### src/rtl/svm_pkg.sv
// Shared constants and state encoding for the SVM coefficient-storage MAC sequencer.
package svm_pkg;

    localparam int DATA_W  = 9;
    localparam int ADDR_W  = 8;
    localparam int VEC_LEN = 120;
    localparam int DEPTH   = VEC_LEN + 1;
    localparam int ACC_W   = 25;

    localparam logic [ADDR_W-1:0] BIAS_ADDR   = ADDR_W'(VEC_LEN);
    localparam logic [ADDR_W-1:0] LAST_W_ADDR = ADDR_W'(VEC_LEN - 1);

    typedef enum logic [2:0] {
        IDLE    = 3'd0,
        LOAD    = 3'd1,
        COMPUTE = 3'd2,
        BIAS    = 3'd3,
        DONE    = 3'd4
    } state_e;

endpackage

### src/rtl/svm_mac_sequencer_mac.sv
// Signed multiply-accumulate; bias_en adds the sign-extended coefficient alone.
module svm_mac
    import svm_pkg::*;
(
    input  logic                     clk,
    input  logic                     rst,
    input  logic                     clr,
    input  logic                     en,
    input  logic                     bias_en,
    input  logic signed [DATA_W-1:0] a,
    input  logic signed [DATA_W-1:0] b,
    output logic signed [ACC_W-1:0]  acc_next
);

    logic signed [2*DATA_W-1:0] a_ext_s;
    logic signed [2*DATA_W-1:0] b_ext_s;
    logic signed [2*DATA_W-1:0] prod_s;
    logic signed [ACC_W-1:0]    acc_q;
    logic signed [ACC_W-1:0]    acc_d;

    // Product of two 9-bit signed values always fits in 18 signed bits.
    assign a_ext_s  = {{DATA_W{a[DATA_W-1]}}, a};
    assign b_ext_s  = {{DATA_W{b[DATA_W-1]}}, b};
    assign prod_s   = a_ext_s * b_ext_s;
    assign acc_next = acc_d;

    // Next accumulator value
    always_comb begin
        acc_d = acc_q;
        if (clr) begin
            acc_d = {ACC_W{1'b0}};
        end else if (bias_en) begin
            acc_d = acc_q + {{(ACC_W-DATA_W){a[DATA_W-1]}}, a};
        end else if (en) begin
            acc_d = acc_q + {{(ACC_W-2*DATA_W){prod_s[2*DATA_W-1]}}, prod_s};
        end else begin
            acc_d = acc_q;
        end
    end

    // Accumulator register
    always_ff @(posedge clk) begin
        if (rst) begin
            acc_q <= {ACC_W{1'b0}};
        end else begin
            acc_q <= acc_d;
        end
    end

endmodule

### src/rtl/svm_mac_sequencer.sv
// Owns the coefficient storage: loads weights+bias from the host, then scores a feature vector.
module svm_mac_sequencer
    import svm_pkg::*;
(
    input  logic              clk,
    input  logic              rst,
    input  logic              ld_start,
    input  logic              ld_valid,
    input  logic [DATA_W-1:0] ld_data,
    output logic              ld_ready,
    output logic              ld_done,
    input  logic              cmp_start,
    input  logic              feat_valid,
    input  logic [DATA_W-1:0] feat_data,
    output logic              feat_ready,
    output logic              res_valid,
    output logic [ACC_W-1:0]  res_data,
    output logic              res_class,
    output logic              busy,
    output logic [ADDR_W-1:0] mem_addr,
    output logic              mem_read,
    output logic              mem_write,
    output logic [DATA_W-1:0] mem_wdata,
    input  logic [DATA_W-1:0] mem_rdata
);

    state_e             state_q, state_d;
    logic [ADDR_W-1:0]  ptr_q, ptr_d;
    logic               ld_done_q, ld_done_d;
    logic               res_valid_q, res_valid_d;
    logic [ACC_W-1:0]   res_data_q, res_data_d;
    logic               res_class_q, res_class_d;
    logic               busy_q, busy_d;
    logic               mac_clr_s, mac_en_s, mac_bias_en_s;
    logic signed [ACC_W-1:0] acc_next_s;

    svm_mac u_mac (
        .clk      (clk),
        .rst      (rst),
        .clr      (mac_clr_s),
        .en       (mac_en_s),
        .bias_en  (mac_bias_en_s),
        .a        ($signed(mem_rdata)),
        .b        ($signed(feat_data)),
        .acc_next (acc_next_s)
    );

    assign ld_done   = ld_done_q;
    assign res_valid = res_valid_q;
    assign res_data  = res_data_q;
    assign res_class = res_class_q;
    assign busy      = busy_q;

    // Next-state, pointer and storage-port mux
    always_comb begin
        state_d       = state_q;
        ptr_d         = ptr_q;
        ld_done_d     = 1'b0;
        res_valid_d   = 1'b0;
        res_data_d    = res_data_q;
        res_class_d   = res_class_q;
        mac_clr_s     = 1'b0;
        mac_en_s      = 1'b0;
        mac_bias_en_s = 1'b0;
        ld_ready      = 1'b0;
        feat_ready    = 1'b0;
        mem_addr      = {ADDR_W{1'b0}};
        mem_read      = 1'b0;
        mem_write     = 1'b0;
        mem_wdata     = {DATA_W{1'b0}};
        case (state_q)
            IDLE: begin
                if (ld_start) begin
                    state_d = LOAD;
                    ptr_d   = {ADDR_W{1'b0}};
                end else if (cmp_start) begin
                    state_d   = COMPUTE;
                    ptr_d     = {ADDR_W{1'b0}};
                    mac_clr_s = 1'b1;
                end else begin
                    state_d = IDLE;
                end
            end
            LOAD: begin
                ld_ready  = 1'b1;
                mem_addr  = ptr_q;
                mem_wdata = ld_data;
                mem_write = ld_valid;
                if (ld_valid) begin
                    ptr_d = ptr_q + 8'd1;
                    if (ptr_q == BIAS_ADDR) begin
                        state_d   = IDLE;
                        ld_done_d = 1'b1;
                    end else begin
                        state_d = LOAD;
                    end
                end else begin
                    state_d = LOAD;
                end
            end
            COMPUTE: begin
                mem_read   = 1'b1;
                mem_addr   = ptr_q;
                feat_ready = 1'b1;
                if (feat_valid) begin
                    mac_en_s = 1'b1;
                    ptr_d    = ptr_q + 8'd1;
                    if (ptr_q == LAST_W_ADDR) begin
                        state_d = BIAS;
                    end else begin
                        state_d = COMPUTE;
                    end
                end else begin
                    state_d = COMPUTE;
                end
            end
            BIAS: begin
                // Result is captured from the MAC's next value so it is visible during DONE.
                mem_read      = 1'b1;
                mem_addr      = BIAS_ADDR;
                mac_bias_en_s = 1'b1;
                res_valid_d   = 1'b1;
                res_data_d    = acc_next_s;
                res_class_d   = ~acc_next_s[ACC_W-1];
                state_d       = DONE;
            end
            DONE: begin
                state_d = IDLE;
            end
            default: begin
                state_d = IDLE;
            end
        endcase
        busy_d = (state_d != IDLE);
    end

    // State and output registers
    always_ff @(posedge clk) begin
        if (rst) begin
            state_q     <= IDLE;
            ptr_q       <= {ADDR_W{1'b0}};
            ld_done_q   <= 1'b0;
            res_valid_q <= 1'b0;
            res_data_q  <= {ACC_W{1'b0}};
            res_class_q <= 1'b0;
            busy_q      <= 1'b0;
        end else begin
            state_q     <= state_d;
            ptr_q       <= ptr_d;
            ld_done_q   <= ld_done_d;
            res_valid_q <= res_valid_d;
            res_data_q  <= res_data_d;
            res_class_q <= res_class_d;
            busy_q      <= busy_d;
        end
    end

endmodule

### config.mk
export PLATFORM = ihp-sg13g2
export DESIGN_NAME = svm_mac_sequencer
export DESIGN_NICKNAME = d
export VERILOG_FILES = /design/src/rtl/svm_pkg.sv /design/src/rtl/svm_mac_sequencer_mac.sv /design/src/rtl/svm_mac_sequencer.sv
export SDC_FILE = /design/constraint.sdc
export NUM_CORES = 1
export LEC_CHECK = 0
export ABC_AREA = 1
export BUFFER_PORTS_ARGS = -buffer_cell sg13g2_buf_2
export CAP_MARGIN = 10
export CORE_MARGIN = 20
export CORE_UTILIZATION = 64
export CTS_BUF_LIST = sg13g2_buf_4
export CTS_CLUSTER_DIAMETER = 40
export DETAILED_ROUTE_END_ITERATION = 8
export PLACE_DENSITY_LB_ADDON = 0.05
export SYNTH_ARGS = -nofsm -noshare
export SYNTH_HDL_FRONTEND = slang
export SYNTH_HIERARCHICAL = 1
export SYNTH_SLANG_ARGS = --single-unit
### constraint.sdc
create_clock -name clk -period 7.05 [get_ports clk]
set_clock_uncertainty 0.2 [all_clocks]
set_input_delay 2.115 -clock clk [delete_from_list [all_inputs] [get_ports clk]]
set_output_delay 2.115 -clock clk [all_outputs]
set_load 0.05 [all_outputs]
After elaboration in Yosys (flattened, before gate mapping)
Cells that the tools add are included.
{ "classes": {"multipliers": 1, "addsub": 3, "bitwise_logic": 3, "n_eq_ne": 8, "muxes": 28, "n_reduce_logical": 7} }
{ "op_table": {"columns": ["operator", "count"], "rows": [
  ["$mux 25", 3],
  ["$add 25x25->25", 2],
  ["$mux 8", 4],
  ["$pmux 8 s3", 1],
  ["$mul 9x9->18", 1],
  ["$eq 8x7->1 const B", 2],
  ["$pmux 8 s2", 1],
  ["$mux 1", 13],
  ["$pmux 3 s4", 1],
  ["$mux 9", 1],
  ["$add 8x1->8 const B", 1],
  ["$eq 3x2->1 const B", 2],
  ["$mux 3", 2],
  ["$reduce_bool 3->1", 2],
  ["$mux 2", 2],
  ["$ne 2x2->1 const B", 2],
  ["$reduce_and 4->1", 1],
  ["$reduce_or 2->1", 2],
  ["$eq 3x1->1 const B", 1],
  ["$logic_not 3->1", 1],
  ["$ne 3x3->1 const B", 1],
  ["$not 1->1", 3],
  ["$reduce_or 3->1", 1]
]} }
{ "word_totals": {"regBits": 65, "inputBits": 33, "elab_cells": 58} }

Depth between registers and ports, before layout
Gate-level depths: netlist of the first run.
{ "depth": {"depth_word": 6, "mapped_depth": 55} }

Cells and area by module
Netlist of the first run, hierarchy kept.
{ "modules_own_cells": {"columns": ["module", "instances", "cells_per_inst", "seq_area_each_um2", "area_per_inst_um2"], "rows": [
  ["svm_mac", 1, 1222, 1224.7, 12218.0],
  ["svm_mac_sequencer", 1, 240, 1910.6, 3587.1]
]} }

Least setup slack after synthesis of the first run
No wires, ideal clock.
{ "synth_timing": {"kind": "input port to flip-flop", "start": "input port mem_rdata[7]", "end": "register res_class_q (netlist: res_class)", "setup_slack_ns": 1.392, "required_ns": 6.727, "t_arrival_ns": 5.335, "path_stages": 44, "n_path_buf": 2, "path_cell_list": "buf_4 > nand2_1 > xnor2_1 > xnor2_1 > xor2_1 > xnor2_1 > nand3_1 > nand2_1 > nand2_1 > nand2_1 > nand2_1 > nand3_1 > nand3_1 > inv_2 > nor2_1 > xnor2_1 > nand2_2 > nand2_2 > (+8 left out) > nand2_1 > nand2_2 > buf_8 > xnor2_1 > inv_2 > nor2_2 > nand3_1 > nand2_1 > nand3_1 > nand2_2 > nand3_1 > nand2_1 > nand2_2 > a21oi_1 > nor2_1 > nor2_1 > a21oi_1 > nor2_1"} }
{ "synth_via": {"elab_chain_len": 6} }
{ "synth_rtl": {"columns": ["item", "line_no", "source"], "rows": [
  ["from (decl)", "svm_mac_sequencer.sv:24", "input logic [DATA_W-1:0] mem_rdata"],
  ["$mul 9x9->18", "svm_mac_sequencer_mac.sv:24", "assign prod_s = a_ext_s * b_ext_s;"],
  ["$add 25x25->25", "svm_mac_sequencer_mac.sv:35", "acc_d = acc_q + {{(ACC_W-2*DATA_W){prod_s[2*DATA_W-1]}}, prod_s};"],
  ["$mux 25", "svm_mac_sequencer_mac.sv:34", "end else if (en) begin"],
  ["$mux 25 *", "svm_mac_sequencer_mac.sv:32", "end else if (bias_en) begin"],
  ["$mux 25 *", "svm_mac_sequencer_mac.sv:30", "if (clr) begin"],
  ["via acc_next_s[24]", "svm_mac_sequencer.sv:35", "logic signed [ACC_W-1:0] acc_next_s;"],
  ["$not 1->1 *", "svm_mac_sequencer.sv:124", "res_class_d = ~acc_next_s[ACC_W-1];"],
  ["to (signal assigned)", "svm_mac_sequencer.sv:153", "res_class_q <= res_class_d;"],
  ["to (decl)", "svm_mac_sequencer.sv:32", "logic res_class_q, res_class_d;"]
]} }
The timed path passes the listed nets; every way through them passes the cells marked *.
A chain may end at the register's enable or synchronous reset.

Worst setup path after layout of the first run
{ "layout_timing": {"start": "input port mem_rdata[1]", "end": "register res_class_q (netlist: res_class)"} }
Same word-level chain as after synthesis.

==> reports/qor.txt, run 1 <==
Status -> complete, but fails checks
Failing checks -> max-fanout violations
Total number of vias -> 8922
Area of the core -> 23700 um^2
RSZ-0062 raised after global routing -> no
Critical Path RT -> 7.01 ns
Design area -> 17000 um^2
Wirelength per Cell -> 18.3 um
Vias per inst -> 5.51
Placed Cells incl. Taps -> 1603
Critical path class -> input port to register
Placer's final routability congestion estimate -> 0.586
Largest net degree at the start of global routing -> 17
Antenna viol nets, final -> 0
Critical Path Slowest Stage Cell -> buf_1
Synth Flop Type -> dfrbpq_1
Starting DRT DRC Count -> 412
Startpoint types -> input port
Clock Latency Late Sink -> 0.29 ns
Distinct cell type count after synthesis -> 32
Final Instance Count excl. Fillers -> 1620
GRT Total Usage -> 0.103
Width of the chip -> 197 um
Worst path arrival time -> 6.24 ns
CTS clk-pin slew, worst paths -> 0.04 ns
Top cells by count, synth -> nand2_1, inv_1, a21oi_1
HP Start -> res_data[15]
R2R depth -> 43
Pwr Total -> 0.00207 W
R2r setup slk -> 3.04 ns
Synth Area per Inst -> 10.8 um^2
CP Capture Type -> register
Synth Register Bits -> 64
Total I/O pin count -> 83
Cell area after placement -> 16700 um^2
Slew Viols, Final -> 0
Initial antenna violation count -> 0
DR pass1 iterations -> 5
P_leak -> 485 nW
Worst VDD drop -> 9.40 mV
Ant diodes -> 0
Hold EP -> res_data[15]
Area leader, netlist -> dfrbpq_1
Synth warn -> 4
GRT overflow -> 0
Post-CTS setup buffers -> 0
TritonCTS clock tree -> done
Post_cts resized -> 0
Post-Synthesis Cells -> 1462
Minimum clock period -> 6.28 ns
Worst Tran Pin Value -> 0.368 ns
P per Cell Area -> 122 nW/um^2
Hold_buf cts -> 0
Post-synth top area share -> 0.198
Combined area of all synthesized cells -> 15800 um^2
Starting Density -> 0.666
Clock sink count -> 64
Hold Fails Final Rpt -> 0
Max-fanout violation count -> 1
Min-Delay Path Depth -> 2
Die area -> 38900 um^2
Setup tns final -> 0 ns
Max incr delay on CP -> 0.24 ns
Clock Tree Root -> buf_4
CTS max path bufs -> 2
Total CTS buffers -> 17
Die Ht -> 197 um
Top cell by count, worst path -> nand2_1
Worst-path fanout max -> 8
Share of cells above drive strength 1 -> 0.109
Hold WC Path Type -> register to register
Max frequency -> 159 MHz
Vias in the first global route -> 8790
DP HPWL -> 25000 um
Most numerous cell in the Yosys netlist -> nand2_1
Max-capacitance violation count -> 0
Rows -> 40
Post-route clock period utilization -> 0.890
Worst reg2reg endpoint -> res_data[23]
Synth-to-Final Area Change -> 7.37%
First-pass GRT wire length -> 49600 um
DRT Wirelength -> 29600 um
DRC -> 0
PortBufs -> 82
Nets -> 1655
Tap Cells -> 0
Sequential share of the synthesized area -> 0.198
H-tree levels -> 4
Worst R2R Start -> u_mac/acc_q[0]
Top cells by area, synth -> dfrbpq_1, nand2_1, xnor2_1
Rel. slew slack -> 0.853
# setup viols final -> 0
[layout by cell type, fill, tap and decap left out]
master,instances
a21o_1,21
a21oi_1,128
a21oi_2,5
a22oi_1,5
and2_1,47
buf_1,55
buf_2,82
buf_4,17
dfrbpq_1,64
inv_1,201
inv_2,9
inv_4,1
nand2_1,264
nand2_2,44
nand2b_1,41
nand2b_2,3
nand3_1,108
nand3b_1,8
nand4_1,5
nor2_1,95
nor2_2,10
nor2b_1,30
nor2b_2,4
nor3_1,15
nor3_2,2
nor4_1,1
o21ai_1,115
or2_1,3
tiehi,64
xnor2_1,111
xor2_1,62
[sequential cells by signal, indices dropped and copies added, names as in the netlist]
register / count
u_mac/acc_q: 25
state_q: 3
res_data: 25
res_class: 1
ptr_q: 8
ld_done: 1
busy: 1
[worst max-delay path, delay by kind of cell]
family / cells / cell delay [ns]
AND/OR/NAND/NOR: 33 / 2.59
XOR/XNOR: 4 / 0.53
buffers and inverters: 4 / 0.41
AO/OA/AOI/OAI: 5 / 0.58
[layer usage]
layer,GRT usage,vias up,routed length [um]
Metal1,-,4880,-
Metal2,0.262,3854,16200
Metal3,0.159,188,12300
Metal4,0.00126,0,1050
Metal5,0,-,0
[per-stage QoR]
stage	worst slack (ns)	hold WS, ns	utilization
final	0.773	0.0855	0.715
after global routing	0.279	0.107	0.715
after CTS	0.810	0.0897	0.715
after detailed placement	0.526	0.0778	0.705
after global placement	0.723	0.0759	0.705
after floorplan	1.39	0.0715	-
[cells by family (layout without fill, tap and decap cells)]
logic type / count (synthesis) / count (layout) / synth area share
buffers and inverters: 269 / 365 / 0.117
XOR/XNOR: 173 / 173 / 0.159
flip-flops: 64 / 64 / 0.198
AND/OR/NAND/NOR: 680 / 680 / 0.361
AO/OA/AOI/OAI: 274 / 274 / 0.164
other: 2 / 64 / 0.000918
[report_power, final]
group          internal [W]  switching [W]
logic              0.000547       0.000827
registers          0.000515      0.0000113
clock network     0.0000875      0.0000853
[worst max path at each step]
| stage | from | endpoint | cells after the start |
|---|---|---|---|
| 4_1_cts | mem_rdata[1] | res_class | 46 |
| 3_3_place_gp | mem_rdata[1] | res_class | 46 |
| 3_5_place_dp | mem_rdata[1] | res_class | 46 |
| 6_report | mem_rdata[1] | res_class | 46 |
| 2_1_floorplan | mem_rdata[7] | res_class | 44 |
| 5_1_grt | mem_rdata[1] | res_class | 44 |
[final cells by class]
cell class / count / area [um^2]
Sequential cell: 64 / 3140
Inverter: 211 / 1170
Clock buffer: 17 / 247
Multi-Input combinational cell: 1127 / 10800
Timing Repair Buffer: 137 / 1140
Tie cell: 64 / 464
Fill cell: 1323 / 6760
No activity file was read; power rests on OpenSTA's default activity.
==> inputs of run 2 (changes only) <==
- RECOVER_POWER: unset -> 100
==> run 2 against run 1 <==
Against the previous run: the run still ends with max-fanout violations unresolved; clock power about the same; wire length down 0.23%; cell area down 0.78%; sequential power hardly changed; register-to-register slack about the same; sequential share of layout area increased by 0.15 points.
==> reports/qor.txt, run 2 (synthesis gave the netlist of run 1 again) <==
# setup viols final -> 0
Hold_ws -> 0.0842 ns
Worst VDD drop -> 9.40 mV
Max-fanout violation count -> 1
RSZ-0062 raised after global routing -> no
Initial antenna violation count -> 0
Critical Path RT -> 7.01 ns
Vias per inst -> 5.51
Pwr Total -> 0.00207 W
HP Start -> res_data[15]
Antenna viol nets, final -> 0
Clock sink count -> 64
GRT Total Usage -> 0.103
P_leak -> 481 nW
Vias in the first global route -> 8790
Die area -> 38900 um^2
TritonCTS clock tree -> done
Top cell by count, worst path -> nand2_1
Total CTS buffers -> 17
Post-route clock period utilization -> 0.898
Critical Path Slowest Stage Cell -> buf_1
Total number of vias -> 8932
Status -> complete, but fails checks
CTS max path bufs -> 2
Die Ht -> 197 um
DP HPWL -> 25000 um
DRC -> 0
Max incr delay on CP -> 0.24 ns
Wirelength per Cell -> 18.2 um
Placer's final routability congestion estimate -> 0.586
Starting DRT DRC Count -> 436
PortBufs -> 82
Hold Fails Final Rpt -> 0
DR pass1 iterations -> 5
Min-Delay Path Depth -> 2
Placed Cells incl. Taps -> 1603
Worst path arrival time -> 6.29 ns
Largest net degree at the start of global routing -> 17
Failing checks -> max-fanout violations
Area of the core -> 23700 um^2
Slew Viols, Final -> 0
Nets -> 1655
Synth-to-Final Area Change -> 6.53%
Max frequency -> 158 MHz
Rel. slew slack -> 0.853
Clock Latency Late Sink -> 0.29 ns
Fillers -> 1364
CTS clk-pin slew, worst paths -> 0.04 ns
Worst-path fanout max -> 8
R2R depth -> 43
R2r setup slk -> 3.05 ns
Core Util, Final -> 0.709
CP Capture Type -> register
P per Cell Area -> 123 nW/um^2
Most frequent cells in the layout -> nand2_1, inv_1, a21oi_1
Tap Cells -> 0
Final Instance Count excl. Fillers -> 1620
Setup tns final -> 0 ns
Width of the chip -> 197 um
Most common cell after layout, fill and taps aside -> nand2_1
Worst Tran Pin Value -> 0.368 ns
Share of cells above drive strength 1 -> 0.0704
H-tree levels -> 4
Total I/O pin count -> 83
Ant diodes -> 0
Hold EP -> res_data[15]
Max-capacitance violation count -> 0
Worst R2R Start -> u_mac/acc_q[0]
Worst reg2reg endpoint -> res_data[23]
Hold WC Path Type -> register to register
Hold_buf cts -> 0
First-pass GRT wire length -> 49600 um
Minimum clock period -> 6.33 ns
DRT Wirelength -> 29500 um
Clock Tree Root -> buf_4
GRT overflow -> 0
Post_cts resized -> 0
Starting Density -> 0.666
Rows -> 40
Startpoint types -> input port
Critical path class -> input port to register
Post-CTS setup buffers -> 0
[run 2: changes by cell type in the layout (fill, tap and decap cells not counted)]
cell     previous run  this run
nor2_2             10         8
inv_1             201       202
a21oi_1           128       129
buf_1              55       108
buf_2              82        29
nand2_2            44        39
nor2b_2             4         3
nand2_1           264       269
nor2b_1            30        31
nor2_1             95        97
inv_2               9         8
a21oi_2             5         4
[run 2: worst max path at each step]
stage,cells after the start,to,start
after floorplan,44,res_class,mem_rdata[7]
after global placement,46,res_class,mem_rdata[1]
after detailed placement,46,res_class,mem_rdata[1]
after CTS,46,res_class,mem_rdata[1]
after global routing,46,res_class,mem_rdata[1]
final,44,res_class,mem_rdata[1]
[run 2: metal layers]
metal	part of all wire	GRT usage	routed length [um]	vias up
Metal1	-	-	-	4882
Metal2	0.54	0.262	16000	3837
Metal3	0.42	0.159	12300	213
Metal4	0.042	0.00126	1230	0
Metal5	0	0	0	-
[run 2: area by class of cell]
class                      count  area, um^2  area share
multi-input combinational   1127       10800       0.640
sequential                    64        3140       0.186
inverter                     211        1170      0.0694
timing repair buffer         137        1050      0.0622
tie                           64         464      0.0276
clock buffer                  17         247      0.0147
[run 2: worst max-delay path: cells and delay by family]
kind | cells | cell delay [ns]
buf+inv | 2 | 0.33
compound gates | 6 | 0.72
xor+xnor | 2 | 0.34
simple gates | 34 | 2.77
[run 2: stage by stage]
step / instance area (um^2) / setup slack (ns)
floorplan: 16300 / 1.39
global placement: 16700 / 0.723
detailed placement: 16700 / 0.526
CTS: 17000 / 0.810
global route: 16800 / 0.145
finish: 16800 / 0.719
[run 2: where the power goes]
part	total [W]	switching (W)	internal [W]
Clock	0.000173	0.0000853	0.0000875
Combinational	0.00137	0.000823	0.000543
Sequential	0.000526	0.0000112	0.000515
Total	0.00207	0.000919	0.00115
==> inputs of run 3 (changes only) <==
- CORE_UTILIZATION: 64 -> 55
==> run 3 against run 2 <==
Against the previous run: hold slack about the same; worst setup slack improved by 0.028 ns; sequential cell count is the same; critical path type unchanged; critical endpoint is now res_data[24]; cell count barely moved; non-clock buffer count fell by 1; largest cell class unchanged; sequential power hardly changed; the flow still finishes with violations (max-fanout violations); register-to-register slack better by 0.07 ns.
==> reports/qor.txt, run 3 (synthesis gave the netlist of run 1 again) <==
Most frequent cells in the layout -> nand2_1, inv_1, a21oi_1
Initial antenna violation count -> 0
Sw Share -> 0.438
Most common cell after layout, fill and taps aside -> nand2_1
CTS clk-pin slew, worst paths -> 0.04 ns
Starting Density -> 0.562
Combinational power share -> 0.656
Slew Viols, Final -> 0
Min-Delay Path Depth -> 2
Stages on the worst setup path -> 46
Critical path class -> input port to register
Max-fanout violation count -> 1
Die Ht -> 210 um
HP Start -> res_data[15]
DRC -> 0
Post-route clock period utilization -> 0.894
Startpoint types -> input port
Max-capacitance violation count -> 0
R2R depth -> 42
Antenna viol nets, final -> 0
PortBufs -> 82
R2r setup slk -> 3.12 ns
Total number of vias -> 8793
Hold_buf cts -> 0
Hold_ws -> 0.0840 ns
Hold EP -> res_data[15]
DR pass1 iterations -> 4
Total I/O pin count -> 83
First-pass GRT wire length -> 49000 um
Hold WC Path Type -> register to register
Area of the core -> 28100 um^2
Metal3 wire len -> 13200 um
Post_cts resized -> 0
Critical Path Slowest Stage Cell -> buf_1
Wirelength per Cell -> 18.4 um
Die area -> 43900 um^2
Clock Tree Root -> buf_4
Sequential fraction of design power -> 0.258
Rel. slew slack -> 0.863
Largest net degree at the start of global routing -> 17
TritonCTS clock tree -> done
Max frequency -> 159 MHz
Rows -> 44
Metal4 WL -> 713 um
Share of cells above drive strength 1 -> 0.0686
RSZ-0062 raised after global routing -> no
Critical Path RT -> 7.00 ns
Routed Metal2 length -> 15800 um
Width of the chip -> 210 um
Tap Cells -> 0
Status -> complete, but fails checks
P_leak -> 742 nW
CTS max path bufs -> 2
Clock Latency Late Sink -> 0.29 ns
Worst-path fanout max -> 8
CP top delay family -> simple AND/OR/NAND/NOR gates
Failing checks -> max-fanout violations
Top cell by count, worst path -> nand2_1
Worst reg2reg endpoint -> res_data[23]
Ant diodes -> 0
# setup viols final -> 0
Total CTS buffers -> 17
Max incr delay on CP -> 0.22 ns
Buf+Inv Stages, Crit Path -> 4
Clock network fraction of design power -> 0.086
DRT Wirelength -> 29700 um
CP Capture Type -> register
P_sw -> 0.000894 W
Vias per inst -> 5.43
Worst VDD drop -> 6.00 mV
Setup tns final -> 0 ns
Post-CTS setup buffers -> 0
Worst Tran Pin Value -> 0.344 ns
Internal power -> 0.00114 W
Placer's final routability congestion estimate -> 0.563
Hold Fails Final Rpt -> 0
Nets -> 1654
Worst path arrival time -> 6.25 ns
Clock sink count -> 64
P per Cell Area -> 121 nW/um^2
Core Util, Final -> 0.598
GRT overflow -> 0
DP HPWL -> 25200 um
Starting DRT DRC Count -> 408
Vias in the first global route -> 8609
Worst R2R Start -> u_mac/acc_q[1]
H-tree levels -> 4
Synth-to-Final Area Change -> 6.41%
Minimum clock period -> 6.30 ns
GRT Total Usage -> 0.0907
-- run 3: per-stage QoR --
stage	worst slack, ns	area, um^2	std cells	power, W
floorplan	1.39	16300	1524	0.00171
global placement	0.713	16700	1602	0.00186
detailed placement	0.583	16700	1602	0.00188
CTS	0.885	17000	1619	0.00206
global route	0.160	16800	1619	0.00222
finish	0.747	16800	1619	0.00204
-- run 3: power groups by stage --
stage | logic [W] | registers (W) | clock network [W]
after floorplan | 0.00118 | 0.000538 | 0
after global placement | 0.00132 | 0.000532 | 0
after detailed placement | 0.00135 | 0.000533 | 0
after CTS | 0.00135 | 0.000526 | 0.000181
after global routing | 0.00150 | 0.000528 | 0.000198
final | 0.00134 | 0.000526 | 0.000175
-- run 3: cell type report --
class | count | area [um^2]
clock buffers | 17 | 247
fillers | 1772 | 11300
inverters | 211 | 1170
multi-input cells | 1127 | 10800
flip-flops and latches | 64 | 3140
tie cells | 64 | 464
repair buffers | 136 | 1040
-- run 3: worst max path at each step --
| stage | start | endpoint | slack [ns] |
|---|---|---|---|
| global placement | mem_rdata[3] | res_class | 0.71 |
| global route | mem_rdata[1] | res_data[24] | 0.16 |
| finish | mem_rdata[1] | res_data[24] | 0.75 |
| detailed placement | mem_rdata[3] | res_data[24] | 0.58 |
| floorplan | mem_rdata[7] | res_class | 1.39 |
| CTS | mem_rdata[3] | res_data[24] | 0.89 |
-- run 3: routing by layer --
| layer | part of all wire | vias to the layer above | GRT usage |
|---|---|---|---|
| Metal1 | - | 4886 | - |
| Metal3 | 0.44 | 138 | 0.148 |
| Metal4 | 0.024 | 0 | 0 |
| Metal5 | 0 | - | 0 |
| Metal2 | 0.53 | 3769 | 0.223 |
-- run 3: worst min-delay path, delay by kind of cell (launching register included) --
family	cells	cell delay, ns
flip-flops	1	0.18
AO/OA/AOI/OAI	1	0.05
buffers and inverters	1	0.03
